**config.mk**
```make
export PLATFORM = ihp-sg13g2
export DESIGN_NAME = keypad_scan_ctrl_flat
export DESIGN_NICKNAME = d
export VERILOG_FILES = /design/src/rtl/keypad_scan_ctrl_if.sv /design/src/rtl/keypad_scan_ctrl.sv /design/src/flat_wrapper.sv
export SDC_FILE = /design/constraint.sdc
export NUM_CORES = 1
export LEC_CHECK = 0
export BUFFER_PORTS_ARGS = -buffer_cell sg13g2_buf_2
export CAP_MARGIN = 15
export CORE_ASPECT_RATIO = 2
export CORE_UTILIZATION = 45
export CTS_CLUSTER_DIAMETER = 200
export CTS_CLUSTER_SIZE = 4
export DETAILED_ROUTE_END_ITERATION = 7
export SLEW_MARGIN = 15
export SYNTH_ARGS = -nofsm -noshare
export SYNTH_HDL_FRONTEND = slang
export SYNTH_SLANG_ARGS = --single-unit
```
**constraint.sdc**
```tcl
create_clock -name clk -period 2.6 [get_ports clk]
set_input_delay 0.39 -clock clk [delete_from_list [all_inputs] [get_ports clk]]
set_output_delay 0.39 -clock clk [all_outputs]
set_load 0.01 [all_outputs]
```
**src/rtl/keypad_scan_ctrl_if.sv**
```systemverilog
`default_nettype none
// ============================================================================
// Module   : keypad_scan_ctrl_if
// Brief    : Keypad-side and key-output signals of the keypad scan controller.
//            The master modport is the scan controller; the slave modport is
//            the keypad matrix plus the password-check consumer.
// Revision : 1.0 - initial release
// ============================================================================
interface keypad_scan_ctrl_if;
   logic [3:0] col_n;       // keypad columns, active-low, asynchronous
   logic [3:0] row_n;       // keypad row drives, active-low
   logic [3:0] key_code;    // {row[1:0], col[1:0]} of the last accepted key
   logic       key_valid;   // one-clk pulse, key_code valid in same cycle
   logic       key_held;    // accepted key is still pressed

   modport master (
      input  col_n,
      output row_n,
      output key_code,
      output key_valid,
      output key_held
   );

   modport slave (
      output col_n,
      input  row_n,
      input  key_code,
      input  key_valid,
      input  key_held
   );
endinterface
`default_nettype wire

```
**src/rtl/keypad_scan_ctrl.sv**
```systemverilog
`default_nettype none
// ============================================================================
// Module   : keypad_scan_ctrl
// Brief    : 4x4 matrix keypad scanner. Builds a scan-rate tick enable from
//            clk, walks the active-low row drives, synchronises and debounces
//            the column returns and emits one key code per accepted press.
// Options  : KEY_REPEAT_EN - when defined, key_valid pulses again every
//            REPEAT_TICKS ticks while the accepted key stays pressed.
// Revision : 1.0 - initial release
// ============================================================================
module keypad_scan_ctrl #(
   parameter int CLK_FREQ     = 50000000,
   parameter int SCAN_FREQ    = 1000,
   parameter int DEBOUNCE_CNT = 4,
   parameter int REPEAT_TICKS = 500
) (
   input  wire logic          clk,
   input  wire logic          n_rst,
   keypad_scan_ctrl_if.master kp
);
   localparam int c_tick_div = CLK_FREQ / SCAN_FREQ;
   localparam int c_pre_w    = (c_tick_div > 1) ? $clog2(c_tick_div) : 1;
   localparam int c_cnt_w    = $clog2(DEBOUNCE_CNT + 1);
   localparam logic [c_pre_w-1:0] c_pre_last = c_pre_w'(c_tick_div - 1);
   localparam logic [c_cnt_w-1:0] c_cnt_done = c_cnt_w'(DEBOUNCE_CNT);
   localparam logic [c_cnt_w-1:0] c_cnt_one  = c_cnt_w'(1);

   // Reject configurations that cannot produce a tick or a debounce window
   generate
      if (c_tick_div < 1 || DEBOUNCE_CNT < 1 || REPEAT_TICKS < 1) begin : g_bad_params
         $error("keypad_scan_ctrl: tick divider, DEBOUNCE_CNT and REPEAT_TICKS must be >= 1");
      end
   endgenerate

   typedef enum logic [1:0] {
      ST_IDLE     = 2'd0,
      ST_SCAN     = 2'd1,
      ST_DEBOUNCE = 2'd2,
      ST_PRESSED  = 2'd3
   } state_t;

   state_t               state_q, state_d;
   logic [c_pre_w-1:0]   presc_q, presc_d;
   logic [3:0]           col_meta_q, col_meta_d;
   logic [3:0]           col_sync_q, col_sync_d;
   logic [1:0]           row_q, row_d;
   logic [3:0]           cand_q, cand_d;
   logic [c_cnt_w-1:0]   cnt_q, cnt_d;       // press debounce, then release debounce
   logic [3:0]           row_n_q, row_n_d;
   logic [3:0]           key_code_q, key_code_d;
   logic                 key_valid_q, key_valid_d;
   logic                 key_held_q, key_held_d;

   logic                 tick;
   logic                 any_low;
   logic                 hit;
   logic [1:0]           hit_col;
   logic                 accept;

`ifdef KEY_REPEAT_EN
   localparam int c_rep_w = (REPEAT_TICKS > 1) ? $clog2(REPEAT_TICKS) : 1;
   localparam logic [c_rep_w-1:0] c_rep_last = c_rep_w'(REPEAT_TICKS - 1);
   logic [c_rep_w-1:0]   rep_q, rep_d;
`else
   // Without auto-repeat there is no repeat counter at all
`endif

   // Free-running scan-rate divider and two-stage column synchroniser
   always_comb begin
      tick       = (presc_q == c_pre_last);
      presc_d    = tick ? '0 : presc_q + 1'b1;
      col_meta_d = kp.col_n;
      col_sync_d = col_meta_q;
   end

   // Column decode: exactly one low column is a hit, two or more is a ghost
   always_comb begin
      any_low = ~&col_sync_q;
      hit     = 1'b0;
      hit_col = 2'd0;
      case (col_sync_q)
         4'b1110: begin hit = 1'b1; hit_col = 2'd0; end
         4'b1101: begin hit = 1'b1; hit_col = 2'd1; end
         4'b1011: begin hit = 1'b1; hit_col = 2'd2; end
         4'b0111: begin hit = 1'b1; hit_col = 2'd3; end
         default: begin hit = 1'b0; hit_col = 2'd0; end
      endcase
   end

   // Scan/debounce FSM next state and outputs; decisions only on tick
   always_comb begin
      state_d     = state_q;
      row_d       = row_q;
      cand_d      = cand_q;
      cnt_d       = cnt_q;
      key_code_d  = key_code_q;
      key_valid_d = 1'b0;
      key_held_d  = key_held_q;
      accept      = 1'b0;

      if (tick) begin
         case (state_q)
            ST_IDLE: begin
               if (any_low) begin
                  state_d = ST_SCAN;
                  row_d   = 2'd0;
               end
            end
            ST_SCAN: begin
               if (hit) begin
                  cand_d = {row_q, hit_col};
                  cnt_d  = c_cnt_one;
                  if (c_cnt_done == c_cnt_one) begin
                     accept = 1'b1;
                  end else begin
                     state_d = ST_DEBOUNCE;
                  end
               end else if (row_q == 2'd3) begin
                  state_d = ST_IDLE;
               end else begin
                  row_d = row_q + 2'd1;
               end
            end
            ST_DEBOUNCE: begin
               if (hit && ({row_q, hit_col} == cand_q)) begin
                  if (cnt_q + 1'b1 == c_cnt_done) begin
                     accept = 1'b1;
                  end else begin
                     cnt_d = cnt_q + 1'b1;
                  end
               end else begin
                  state_d = ST_SCAN;
                  row_d   = 2'd0;
                  cnt_d   = '0;
               end
            end
            ST_PRESSED: begin
               // Row stays on the accepted key's row, so only that row's
               // columns can hold off the release count
               if (any_low) begin
                  cnt_d = '0;
               end else if (cnt_q + 1'b1 == c_cnt_done) begin
                  cnt_d      = '0;
                  key_held_d = 1'b0;
                  state_d    = ST_IDLE;
               end else begin
                  cnt_d = cnt_q + 1'b1;
               end
            end
            default: begin
               state_d = ST_IDLE;
            end
         endcase
      end

      if (accept) begin
         key_code_d  = cand_d;
         key_valid_d = 1'b1;
         key_held_d  = 1'b1;
         cnt_d       = '0;
         state_d     = ST_PRESSED;
      end

`ifdef KEY_REPEAT_EN
      rep_d = rep_q;
      if (accept || state_d == ST_IDLE) begin
         rep_d = '0;
      end else if (tick && state_q == ST_PRESSED && state_d == ST_PRESSED) begin
         if (rep_q == c_rep_last) begin
            rep_d       = '0;
            key_valid_d = 1'b1;
         end else begin
            rep_d = rep_q + 1'b1;
         end
      end
`else
      // One key_valid per press; nothing to count while the key is held
`endif

      row_n_d = (state_d == ST_IDLE) ? 4'b0000 : ~(4'b0001 << row_d);
   end

   // State and output registers with asynchronous active-low reset
   always_ff @(posedge clk or negedge n_rst) begin
      if (!n_rst) begin
         state_q     <= ST_IDLE;
         presc_q     <= '0;
         col_meta_q  <= 4'hF;
         col_sync_q  <= 4'hF;
         row_q       <= 2'd0;
         cand_q      <= 4'h0;
         cnt_q       <= '0;
         row_n_q     <= 4'b0000;
         key_code_q  <= 4'h0;
         key_valid_q <= 1'b0;
         key_held_q  <= 1'b0;
`ifdef KEY_REPEAT_EN
         rep_q       <= '0;
`endif
      end else begin
         state_q     <= state_d;
         presc_q     <= presc_d;
         col_meta_q  <= col_meta_d;
         col_sync_q  <= col_sync_d;
         row_q       <= row_d;
         cand_q      <= cand_d;
         cnt_q       <= cnt_d;
         row_n_q     <= row_n_d;
         key_code_q  <= key_code_d;
         key_valid_q <= key_valid_d;
         key_held_q  <= key_held_d;
`ifdef KEY_REPEAT_EN
         rep_q       <= rep_d;
`endif
      end
   end

   assign kp.row_n     = row_n_q;
   assign kp.key_code  = key_code_q;
   assign kp.key_valid = key_valid_q;
   assign kp.key_held  = key_held_q;

endmodule
`default_nettype wire

```
**src/flat_wrapper.sv**
```systemverilog
// flat-port wrapper written by rule: the top's interface ports become plain ports
module keypad_scan_ctrl_flat 
#(
   parameter int CLK_FREQ     = 50000000,
   parameter int SCAN_FREQ    = 1000,
   parameter int DEBOUNCE_CNT = 4,
   parameter int REPEAT_TICKS = 500
)
  (clk, n_rst, kp_col_n, kp_row_n, kp_key_code, kp_key_valid, kp_key_held);
  keypad_scan_ctrl_if kp_i ();
  input  wire logic clk;
  input  wire logic n_rst;
  input wire logic [$bits(kp_i.col_n)-1:0] kp_col_n;
  output wire logic [$bits(kp_i.row_n)-1:0] kp_row_n;
  output wire logic [$bits(kp_i.key_code)-1:0] kp_key_code;
  output wire logic [$bits(kp_i.key_valid)-1:0] kp_key_valid;
  output wire logic [$bits(kp_i.key_held)-1:0] kp_key_held;
  assign kp_i.col_n = kp_col_n;
  assign kp_row_n = kp_i.row_n;
  assign kp_key_code = kp_i.key_code;
  assign kp_key_valid = kp_i.key_valid;
  assign kp_key_held = kp_i.key_held;
  keypad_scan_ctrl #(.CLK_FREQ(CLK_FREQ), .SCAN_FREQ(SCAN_FREQ), .DEBOUNCE_CNT(DEBOUNCE_CNT), .REPEAT_TICKS(REPEAT_TICKS)) u_core (.clk(clk), .n_rst(n_rst), .kp(kp_i));
endmodule
```
# After elaboration in Yosys (flattened, before gate mapping)
# Cells that the tools add are included.
[classes] addsub=3 mul=0 div=0 magnitude_cmp=0 eq_ne=13 n_shift=1 muxes=40 bitwise=1 n_reduce_logical=12
[op_table] cell="$mux W2" n=13
[op_table] cell="$mux W3" n=7
[op_table] cell="$add A16 B1 Y16 const B" n=1
[op_table] cell="$eq A16 B16 Y1 const B" n=1
[op_table] cell="$mux W16" n=1
[op_table] cell="$mux W4" n=4
[op_table] cell="$eq A4 B4 Y1 const B" n=3
[op_table] cell="$pmux W2 S3" n=2
[op_table] cell="$reduce_and A4 Y1" n=3
[op_table] cell="$mux W1" n=11
[op_table] cell="$pmux W3 S3" n=1
[op_table] cell="$pmux W2 S4" n=1
[op_table] cell="$reduce_bool A2 Y1" n=4
[op_table] cell="$eq A2 B2 Y1 const B" n=3
[op_table] cell="$eq A4 B3 Y1 const B" n=1
[op_table] cell="$eq A4 B4 Y1" n=1
[op_table] cell="$logic_not A2 Y1" n=2
[op_table] cell="$ne A4 B3 Y1 const B" n=1
[op_table] cell="$not A4 Y4" n=1
[op_table] cell="$reduce_bool A4 Y1" n=1
[op_table] cell="$reduce_or A4 Y1" n=1
[op_table] cell="$shl A1 B2 Y4 const A" n=1
[op_table] cell="$add A3 B1 Y3 const B" n=1
[op_table] cell="$eq A3 B3 Y1 const B" n=1
[op_table] cell="other kinds (4)" n=4
[totals] ff_bits=45 latch_bits=0 ramBits=0 romBits=0 out_inout_bits=10 mem_count=0

# Depth between registers and ports, before layout
# Gate-level depths: netlist of the first run.
[logic_depth] ltp_word=10 depth_mapped=10 depth_no_buf=8

# Worst setup path after synthesis of the first run
# OpenSTA, ideal clock, no wires.
[synth_timing] kind="register -> register" from="reg u_core.presc_q[0]" to="reg u_core.presc_q[15]" setup_time_ps=121 arrival_time_ps=1183 required_time_ps=2479 setup_slack_ps=1296 path_stages_with_launch=9 path_buffers=1 cell_sequence="dfrbpq_1 -> and4_1 -> buf_2 -> nand4_1 -> nor3_2 -> and2_1 -> nand3_1 -> xor2_1 -> nor2_1"
[synth_via] elab_chain_cells=2 word_cells_on_any_way=3 classes_between="add/sub: 1; eq/ne: 1; mux: 1"
[synth_rtl] element="start, declared" line="keypad_scan_ctrl.sv:43" rtl="logic [c_pre_w-1:0] presc_q, presc_d;"
[synth_rtl] element="start signal, assigned" line="keypad_scan_ctrl.sv:202" rtl="presc_q <= presc_d;"
[synth_rtl] element="$add A16 B1 Y16 or $eq A16 B16 Y1 (tied branches)" line="keypad_scan_ctrl.sv:71, keypad_scan_ctrl.sv:70"
[synth_rtl] element="$mux W16 *" line="keypad_scan_ctrl.sv:71" rtl="presc_d = tick ? '0 : presc_q + 1'b1;"
[synth_rtl] element="net u_core.presc_d[15]" line="keypad_scan_ctrl.sv:43"
# The timed path passes the listed nets; every way through them passes the cells marked *.
# A chain may end at the register's enable or synchronous reset.

# Worst setup path after layout of the first run
[layout_timing] from="reg u_core.col_sync_q[1]" to="reg u_core.row_n_q[3] (netlist: u_core.kp.row_n[3])"
[layout_via] elab_chain_cells=10 word_cells_on_any_way=29 classes_between="eq/ne: 5; shift: 1; mux: 18; bitwise: 1; reduce/logical: 4"
[layout_rtl] element="start, declared" line="keypad_scan_ctrl.sv:45" rtl="logic [3:0] col_sync_q, col_sync_d;"
[layout_rtl] element="start signal, assigned" line="keypad_scan_ctrl.sv:204" rtl="col_sync_q <= col_sync_d;"
[layout_rtl] element="$eq A4 B3 Y1 or $eq A4 B4 Y1 (tied branches)" line="keypad_scan_ctrl.sv:81" rtl="case (col_sync_q)"
[layout_rtl] element="$pmux W2 S3 or $reduce_or A4 Y1 (tied branches)"
[layout_rtl] element="$eq A4 B4 Y1 or $mux W1 (tied branches)" line="keypad_scan_ctrl.sv:125, keypad_scan_ctrl.sv:81"
[layout_rtl] element="$logic_and A1 B1 Y1" line="keypad_scan_ctrl.sv:125" rtl="if (hit && ({row_q, hit_col} == cand_q)) begin"
[layout_rtl] element="$mux W2" line="keypad_scan_ctrl.sv:125"
[layout_rtl] element="$pmux W2 S3 *" line="keypad_scan_ctrl.sv:102" rtl="case (state_q)"
[layout_rtl] element="$mux W2 *" line="keypad_scan_ctrl.sv:101" rtl="if (tick) begin"
[layout_rtl] element="net u_core.row_d[1]" line="keypad_scan_ctrl.sv:46" rtl="logic [1:0] row_q, row_d;"
[layout_rtl] element="$shl A1 B2 Y4 *" line="keypad_scan_ctrl.sv:180" rtl="row_n_d = (state_d == ST_IDLE) ? 4'b0000 : ~(4'b0001 << row_d);"
[layout_rtl] element="$not A4 Y4 *" line="keypad_scan_ctrl.sv:180"
[layout_rtl] element="$mux W4 *" line="keypad_scan_ctrl.sv:180"
[layout_rtl] element="net u_core.row_n_d[3]" line="keypad_scan_ctrl.sv:49" rtl="logic [3:0] row_n_q, row_n_d;"
[layout_rtl] element="end signal, assigned" line="keypad_scan_ctrl.sv:208" rtl="row_n_q <= row_n_d;"
[layout_rtl] element="end, declared" line="keypad_scan_ctrl.sv:49"
# Marks and branches as above.

==> impl_results.md, run 1 <==
- Vias: 1,740
- Hold_buf cts: 0
- GPL Wtd Cong: 0.438
- PnR worst setup slack: 966 ps
- Final Cell Area: 4430 um2
- Total Wirelength: 6300 um
- TritonCTS Buffers: 9
- DP Area: 4280 um2
- PortBufs: 15
- FF-to-FF Start: u_core.col_sync_q[1]
- Core Area: 8890 um2
- R2R Path End: u_core.kp.row_n[3]
- R2R cell count: 11
- Routed WL per cell: 23.2 um
- Outcome: completed
- Largest net degree at the start of global routing: 9
- Crit Path Class: reg -> reg
- Hold Crit Class: reg -> reg
- Clock Latency Late Sink: 230 ps
- Total Power: 1.24 mW
- Worst Clk Skew: 4.21 ps
- Inst Count DP: 259
- DR iter-0 viols: 159
- Clock Path Buffers: 2
- Crit-path slowest cell: buf_1
- CP Launch Point: u_core.col_sync_q[1]
- Fin crit period: 1630 ps
- Max-fanout violation count: 0
- # nets final: 276
- Switch Pwr: 171 uW
- Die area: 17,500 um2
- I/O Pins: 16
- PostCTS Resize Cnt: 0
- Syn_area_per_cell: 17.3 um2
- All-Layer GR Usage: 5.49%
- Core Util, Final: 49.8%
- Hold WS: 194 ps
- Worst setup path end: u_core.kp.row_n[3]
- Die X: 103 um
- Synth Cell Area: 4140 um2
- Data arrival, critical path: 1740 ps
- Pleak: 296 nW
- Most used cell, CP: buf_1
- Critical-path maximum fanout: 8
- Crit path cell chain: buf_1 > buf_1 > nor2b_1 > o21ai_1 > a21oi_1 > o21ai_1 > buf_1 > a21o_1 > inv_1 > and4_1 > a21oi_1
- # Max-Cap Violations: 0
- Setup WS pre-CTS: 993 ps
- Area Overhead vs Synth: 6.92%
- Part of the power in registers: 74.9%
- N_taps: 0
- Synth cell types: 28
- Synth Instances: 240
- CP endpoint kind: register
- Total global routing overflow: 0
- Initial antenna violation count: 0
- TritonCTS clock tree: done
- Iteration count of the initial detailed-routing pass: 4
- Req. time, crit path: 2700 ps
- # clock sinks: 45
- Setup slack, reg-to-reg: 970 ps
- Initial core utilization: 46.6%
- Post-synthesis sequential element count: 45
- Layout Cells excl Fill: 271
- PwrDens: 281 nW/um2
- Clock root buffer master: buf_4
- Final period utilization: 62.8%
- Max Slew Vio Count: 0
- Vias per cell: 6.42
- Net Count, Synth: 246
- Power share of the combinational group: 2.8%
- Critical path startpoint category: register
- Detail Placement HPWL: 4970 um
- Sw Share: 13.8%
- Fraction of layout cells with a size suffix above 1: 11.1%
- Post-CTS setup buffers: 0
- Number of global-route vias before repair: 1,614
- ANT nets after route: 0
- Clock Power Share: 22.3%
- Setup_tns: 0 ps
- FP Rows: 35
- Antenna Cells: 0
- Relative slew margins: 88.9%
- Drc violations: 0
- RSZ-0062 raised after global routing: no
- First-pass GRT wire length: 10,300 um
- Max H-tree Level: 3
- Final Hold Viols: 0
- Clock-pin slew on the worst setup and hold paths: 40 ps
- Internal: 1.07 mW
- FMAX: 612 MHz
- CP peak stage delay: 200 ps
- Final setup viols: 0
- Chip Height: 171 um
- Count of yosys warnings during synthesis: 1
- Seq/Total Area, Yosys: 53.2%
- Actual slew at the worst max-slew pin: 277 ps
- Max IR drop VDD: 0.00172 V
[worst min path at each step]
stage | from | endpoint | slack, ps | cells after the start
3_5_place_dp | u_core.col_meta_q[1] | u_core.col_sync_q[1] | 190 | 0
5_1_grt | u_core.col_meta_q[2] | u_core.col_sync_q[2] | 200 | 0
2_1_floorplan | u_core.col_meta_q[0] | u_core.col_sync_q[0] | 180 | 0
6_report | u_core.col_meta_q[1] | u_core.col_sync_q[1] | 190 | 0
4_1_cts | u_core.col_meta_q[1] | u_core.col_sync_q[1] | 190 | 0
3_3_place_gp | u_core.col_meta_q[1] | u_core.col_sync_q[1] | 180 | 0
[cells by family (layout without fill, tap and decap cells)]
| logic type | count (synthesis) | in the layout | share of synthesized area [%] |
|---|---|---|---|
| buffers and inverters | 28 | 59 | 4.82 |
| multiplexers | 6 | 6 | 2.63 |
| AND/OR/NAND/NOR | 101 | 101 | 22.7 |
| flip-flops | 45 | 45 | 53.2 |
| AO/OA/AOI/OAI | 40 | 40 | 9.59 |
| XOR/XNOR | 20 | 20 | 7.01 |
[synth_stat cells]
library cell | count | share of area (%)
nor3_1 | 6 | 1.3
or2_1 | 5 | 1.1
nand2_1 | 20 | 3.5
and2_1 | 4 | 0.88
nand2b_1 | 2 | 0.44
nor2_1 | 20 | 3.5
or3_1 | 1 | 0.31
and4_1 | 4 | 1.4
buf_1 | 2 | 0.35
nand3b_1 | 2 | 0.61
a21o_1 | 2 | 0.61
nor4_2 | 2 | 1.1
a21oi_1 | 15 | 3.3
nor2b_1 | 13 | 2.8
and3_1 | 1 | 0.31
xor2_1 | 10 | 3.5
nor3_2 | 3 | 1.2
dfrbpq_1 | 45 | 53
a22oi_1 | 6 | 1.6
a221oi_1 | 3 | 1.1
buf_4 | 2 | 0.70
o21ai_1 | 14 | 3.1
nand4_1 | 7 | 1.8
buf_2 | 7 | 1.5
mux2_1 | 6 | 2.6
xnor2_1 | 10 | 3.5
nand3_1 | 11 | 2.4
inv_1 | 17 | 2.2
[metal layers]
metal	vias to the layer above	wire, um	GRT usage (%)
Metal5	-	0	0
Metal4	0	220	0
Metal3	43	1930	5.62
Metal2	786	4150	18.2
Metal1	911	-	-
[registers in the layout, indices dropped and copies added (netlist names)]
| signal | flops |
|---|---|
| u_core.presc_q | 16 |
| u_core.cand_q | 4 |
| u_core.col_meta_q | 4 |
| u_core.col_sync_q | 4 |
| u_core.kp.key_code | 4 |
| u_core.kp.row_n | 4 |
| u_core.cnt_q | 3 |
| u_core.row_q | 2 |
| u_core.state_q | 2 |
| u_core.kp.key_held | 1 |
| u_core.kp.key_valid | 1 |
[layout make-up]
class                   instances  area [um2]
inverters                      17        92.5
multi-input cells             167        1740
clock buffers                   9         131
repair buffers                 30         247
clock inverters                 3        16.3
fillers                       527        4460
flip-flops and latches         45        2200
[layout by cell type (no fill, tap or decap), types with 11 or more instances in the layout]
cell type | netlist | layout
a21oi_1 | 15 | 15
buf_1 | 2 | 14
buf_2 | 7 | 16
dfrbpq_1 | 45 | 45
inv_1 | 17 | 20
nand2_1 | 20 | 20
nand3_1 | 11 | 11
nor2_1 | 20 | 20
nor2b_1 | 13 | 13
o21ai_1 | 14 | 14
[power groups by stage]
stage,Clock [mW],Sequential [mW],Combinational [mW]
after floorplan,0,0.943,0.0208
after detailed placement,0,0.943,0.0350
final,0.277,0.932,0.0351
after global placement,0,0.943,0.0345
after CTS,0.286,0.931,0.0352
after global routing,0.307,0.931,0.0395
[worst max-delay path, delay by kind of cell, from the launching register on]
kind	cells	cell delay (ps)
DFF	1	190
AOI/OAI and AO/OA	5	450
and+or+nand+nor	2	300
buffers and inverters	4	560
Note: power is estimated with default switching activity, not from simulation.
==> inputs of run 2 (changes only) <==
Clock period 2.6 ns to 1.6 ns, I/O delays scaled along.
==> run 2 against run 1 <==
Net effect:
- register-to-register slack lost 840 ps
- core utilization rose by 1.3 points
- cell area up 2.6%
- global-route usage is 0.14 points higher
- flip-flop and latch count did not move
- largest cell class unchanged
==> impl_results.md, run 2 (same netlist as run 1, synthesis figures left out) <==
- Outcome: completed
- PortBufs: 15
- GR Util Metal2: 18.5%
- Fraction of layout cells with a size suffix above 1: 12.5%
- Detail Placement HPWL: 5090 um
- Largest net degree at the start of global routing: 9
- Most frequent cells in the layout: dfrbpq_1, inv_1, nand2_1, nor2_1
- Max IR drop VDD: 0.00229 V
- DR iter-0 viols: 143
- Setup WS pre-CTS: 73.4 ps
- TritonCTS clock tree: done
- Clock root buffer master: buf_4
- Metal4 Resource Use GR: 0%
- Setup slack, reg-to-reg: 130 ps
- Vias: 1,759
- Area Overhead vs Synth: 9.73%
- Hold WS: 113 ps
- Pleak: 288 nW
- Max Slew Vio Count: 0
- PostCTS Resize Cnt: 0
- Metal2 WL: 4390 um
- All-Layer GR Usage: 5.63%
- Crit Path Class: reg -> reg
- Inst Count DP: 264
- # Max-Cap Violations: 0
- Relative slew margins: 87.5%
- Drc violations: 0
- Max H-tree Level: 3
- Req. time, crit path: 1710 ps
- I/O Pins: 16
- Worst Clk Skew: 7.74 ps
- # clock sinks: 45
- CP endpoint kind: register
- Die area: 17,500 um2
- Final period utilization: 91.8%
- Die X: 103 um
- ANT nets after route: 0
- Core Area: 8890 um2
- Hold Crit Class: in -> reg
- Critical-path maximum fanout: 8
- Final setup viols: 0
- Total Wirelength: 6520 um
- Vias per cell: 6.30
- Max reg flops: 16
- Antenna Cells: 0
- PnR worst setup slack: 131 ps
- Routed WL per cell: 23.4 um
- Busiest grt layer: Metal2
- RSZ-0062 raised after global routing: yes
- Total global routing overflow: 0
- DP Area: 4350 um2
- Max-fanout violation count: 0
- Final Hold Viols: 0
- Fin crit period: 1470 ps
- Actual slew at the worst max-slew pin: 313 ps
- PwrDens: 448 nW/um2
- Critical path startpoint category: register
- Metal3 usage in global routing: 5.89%
- Chip Height: 171 um
- Hold_buf cts: 0
- First-pass GRT wire length: 10,400 um
- Metal3 wire len: 1950 um
- Clock Latency Late Sink: 230 ps
- Initial core utilization: 46.6%
- Routed wl Metal4: 177 um
- FMAX: 681 MHz
- Core Util, Final: 51.1%
- Most flop-heavy register: u_core.presc_q
- Layout Cells excl Fill: 279
- Number of global-route vias before repair: 1,604
- Clock-pin slew on the worst setup and hold paths: 50 ps
- TritonCTS Buffers: 9
- Iteration count of the initial detailed-routing pass: 4
- Final Cell Area: 4540 um2
- # nets final: 284
- GPL Wtd Cong: 0.443
- Data arrival, critical path: 1580 ps
- Clock Path Buffers: 2
- Most common cell after layout, fill and taps aside: dfrbpq_1
- FP Rows: 35
- Initial antenna violation count: 0
- N_taps: 0
-- run 2: layer usage --
| layer | vias up | part of all wire [%] |
|---|---|---|
| Metal1 | 932 | - |
| Metal2 | 783 | 67 |
| Metal3 | 44 | 30 |
| Metal4 | 0 | 2.7 |
| Metal5 | - | 0 |
-- run 2: final timing paths --
path / startpoint / endpoint / cells after the start
worst min register to register: u_core.col_meta_q[1] / u_core.col_sync_q[1] / 0
worst max register to register: u_core.col_sync_q[3] / u_core.kp.row_n[2] / 8
worst max-delay path: u_core.col_sync_q[3] / u_core.kp.row_n[2] / 8
max in group asynchronous: n_rst / u_core.presc_q[3] / 3
min in group asynchronous: n_rst / u_core.kp.key_held / 1
worst min-delay path: kp_col_n[1] / u_core.col_meta_q[1] / 2
-- run 2: metrics by stage --
step                power [mW]  TNS (ps)
CTS                       2.05         0
finish                    2.03         0
global route              2.09     -1.54
floorplan                 1.57         0
global placement          1.60         0
detailed placement        1.60         0
-- run 2: what timing repair did --
| item | CTS | global route |
|---|---|---|
| setup endpoints to repair | 0 | 8 |
| setup buffers | 0 | 3 |
| endpoints found under the hold margin | 0 | 0 |
-- run 2: power by group --
part	switching (mW)	internal [mW]	total (mW)
combinational	0.0371	0.0257	0.0628
sequential	0.00698	1.51	1.52
clock	0.243	0.212	0.456
-- run 2: layout make-up --
type / count / area, um2
Multi-Input combinational cell: 167 / 1740
Inverter: 17 / 92.5
Clock inverter: 3 / 16.3
Fill cell: 526 / 4350
Clock buffer: 9 / 131
Timing Repair Buffer: 38 / 363
Sequential cell: 45 / 2200
-- run 2: worst max-delay path, cell delays in order (launching register included) --
cell	delay, ps
dfrbpq_1	290
buf_8	130
xor2_1	100
o21ai_1	70
o21ai_1	270
o21ai_1	110
a22oi_1	110
mux2_1	180
a22oi_1	90
==> inputs of run 3 (changes only) <==
Settings changed: PLACE_DENSITY from default to 0.77.
Clock period 1.6 ns to 1.3 ns, I/O delays scaled along.
==> run 3 against run 2 <==
Net effect:
- the flow now finishes with violations (setup timing)
- via count increased by 14%
- first-iteration DRC count increased by 7.7%
- register-to-register slack got worse by 230 ps
- core utilization increased by 6.4 points
- clock-buffer cell count unchanged
- non-clock buffer count increased by 58
- maximum frequency increased by 5.2%
==> impl_results.md, run 3 (same netlist as run 1, synthesis figures left out) <==
- Max reg flops: 16
- Max-fanout violation count: 0
- N_taps: 0
- # clock sinks: 45
- Clock-pin slew on the worst setup and hold paths: 50 ps
- FMAX: 716 MHz
- CP top delay family: compound AO/OA/AOI/OAI gates
- Initial core utilization: 46.6%
- Total global routing overflow: 0
- GPL Wtd Cong: 0.444
- Final Hold Viols: 0
- Max Slew Vio Count: 0
- Hold_buf cts: 0
- Worst Clk Skew: 4.97 ps
- Clock Latency Late Sink: 220 ps
- Clock Path Buffers: 2
- Initial antenna violation count: 0
- # Max-Cap Violations: 0
- Outcome: finished, violations left
- Hold Crit Class: in -> reg
- Relative slew margins: 91.1%
- First-pass GRT wire length: 11,900 um
- TritonCTS Buffers: 9
- TritonCTS clock tree: done
- Area Overhead vs Synth: 23.5%
- Drc violations: 0
- Critical-path maximum fanout: 5
- PnR worst setup slack: -96.5 ps
- Max Used Layer: Metal4
- Layout Cells excl Fill: 337
- Core Area: 8890 um2
- Die X: 103 um
- Crit path cell chain: buf_2 > nor2b_1 > a22oi_1 > a21oi_2 > o21ai_1 > buf_2 > nand3_1 > nand3_1 > buf_1 > inv_1
- Actual slew at the worst max-slew pin: 224 ps
- Vias: 2,012
- CP peak stage delay: 210 ps
- DR iter-0 viols: 154
- Max IR drop VDD: 0.00938 V
- Chip Height: 171 um
- PortBufs: 15
- Most frequent cells in the layout: buf_1, dfrbpq_1, buf_2
- PwrDens: 495 nW/um2
- Failing checks: setup timing
- Die area: 17,500 um2
- Fraction of layout cells with a size suffix above 1: 20.2%
- Critical path startpoint category: register
- I/O Pins: 16
- Fin crit period: 1400 ps
- Crit Path Class: reg -> reg
- ANT nets after route: 0
- Data arrival, critical path: 1510 ps
- Routed WL per cell: 22.1 um
- Largest net degree at the start of global routing: 9
- Total Wirelength: 7450 um
- Inst Count DP: 314
- Metal2 WL: 4930 um
- Buf/Inv on CP: 4
- Most flop-heavy register: u_core.presc_q
- Antenna Cells: 0
- Vias per cell: 5.97
- RSZ-0062 raised after global routing: yes
- Final period utilization: 107%
- Clock root buffer master: buf_4
- Detail Placement HPWL: 5730 um
- Final setup viols: 12
- Routed wl Metal4: 478 um
- Number of global-route vias before repair: 1,857
- All-Layer GR Usage: 6.22%
- Iteration count of the initial detailed-routing pass: 4
- CP endpoint kind: register
- Max H-tree Level: 3
- Hold WS: 75.1 ps
- Pleak: 265 nW
- # nets final: 342
- FP Rows: 35
- Crit-path slowest cell: dfrbpq_2
- Most common cell after layout, fill and taps aside: buf_1
- Metal3 wire len: 2030 um
- Req. time, crit path: 1420 ps
[run 3: cell count changes in the layout (fill, tap and decap cells not counted), sizes merged]
cell,before,now
buf,47,105
[run 3: timing repair]
item,CTS,global route
pin swaps,10,20
setup endpoints to repair,14,20
setup buffers,6,6
hold endpoints to repair,0,0
gates resized for setup,17,14
[run 3: power breakdown]
| group | internal [mW] | switching [mW] |
|---|---|---|
| Combinational | 0.0519 | 0.0560 |
| Clock | 0.261 | 0.296 |
| Sequential | 1.86 | 0.00527 |
[run 3: metal layers]
| metal | track usage [%] | vias up |
|---|---|---|
| Metal4 | 0.0848 | 0 |
| Metal3 | 5.85 | 87 |
| Metal5 | 0 | - |
| Metal2 | 21.3 | 872 |
| Metal1 | - | 1053 |
[run 3: worst paths after layout]
| check | to | startpoint | slack [ps] | cells after the start |
|---|---|---|---|---|
| setup reg to reg | u_core.row_q[0] | u_core.col_sync_q[1] | -100 | 10 |
| min in group asynchronous | u_core.presc_q[3] | n_rst | 210 | 1 |
| hold reg to reg | u_core.col_sync_q[1] | u_core.col_meta_q[1] | 200 | 0 |
| setup / recovery | u_core.row_q[0] | u_core.col_sync_q[1] | -100 | 10 |
| hold / removal | u_core.col_meta_q[1] | kp_col_n[1] | 80 | 2 |
| max in group asynchronous | u_core.kp.row_n[3] | n_rst | 800 | 3 |
[run 3: cell type report]
cell class	count	area, um2
fillers	476	3780
repair buffers	96	844
flip-flops and latches	45	2210
clock inverters	3	16.3
multi-input cells	167	1820
inverters	17	94.3
clock buffers	9	131
[run 3: per-stage QoR]
step	instance area (um2)	utilization [%]	power (mW)	setup TNS (ps)	worst slack [ps]
finish	5110	57.5	2.53	-559	-96.5
global route	5110	57.5	2.61	-1820	-170
CTS	4990	56.1	2.53	-106	-34.4
detailed placement	4710	53.0	1.98	-604	-82.4
global placement	4710	53.0	1.97	-328	-65.9
floorplan	4140	-	1.93	0	17.3
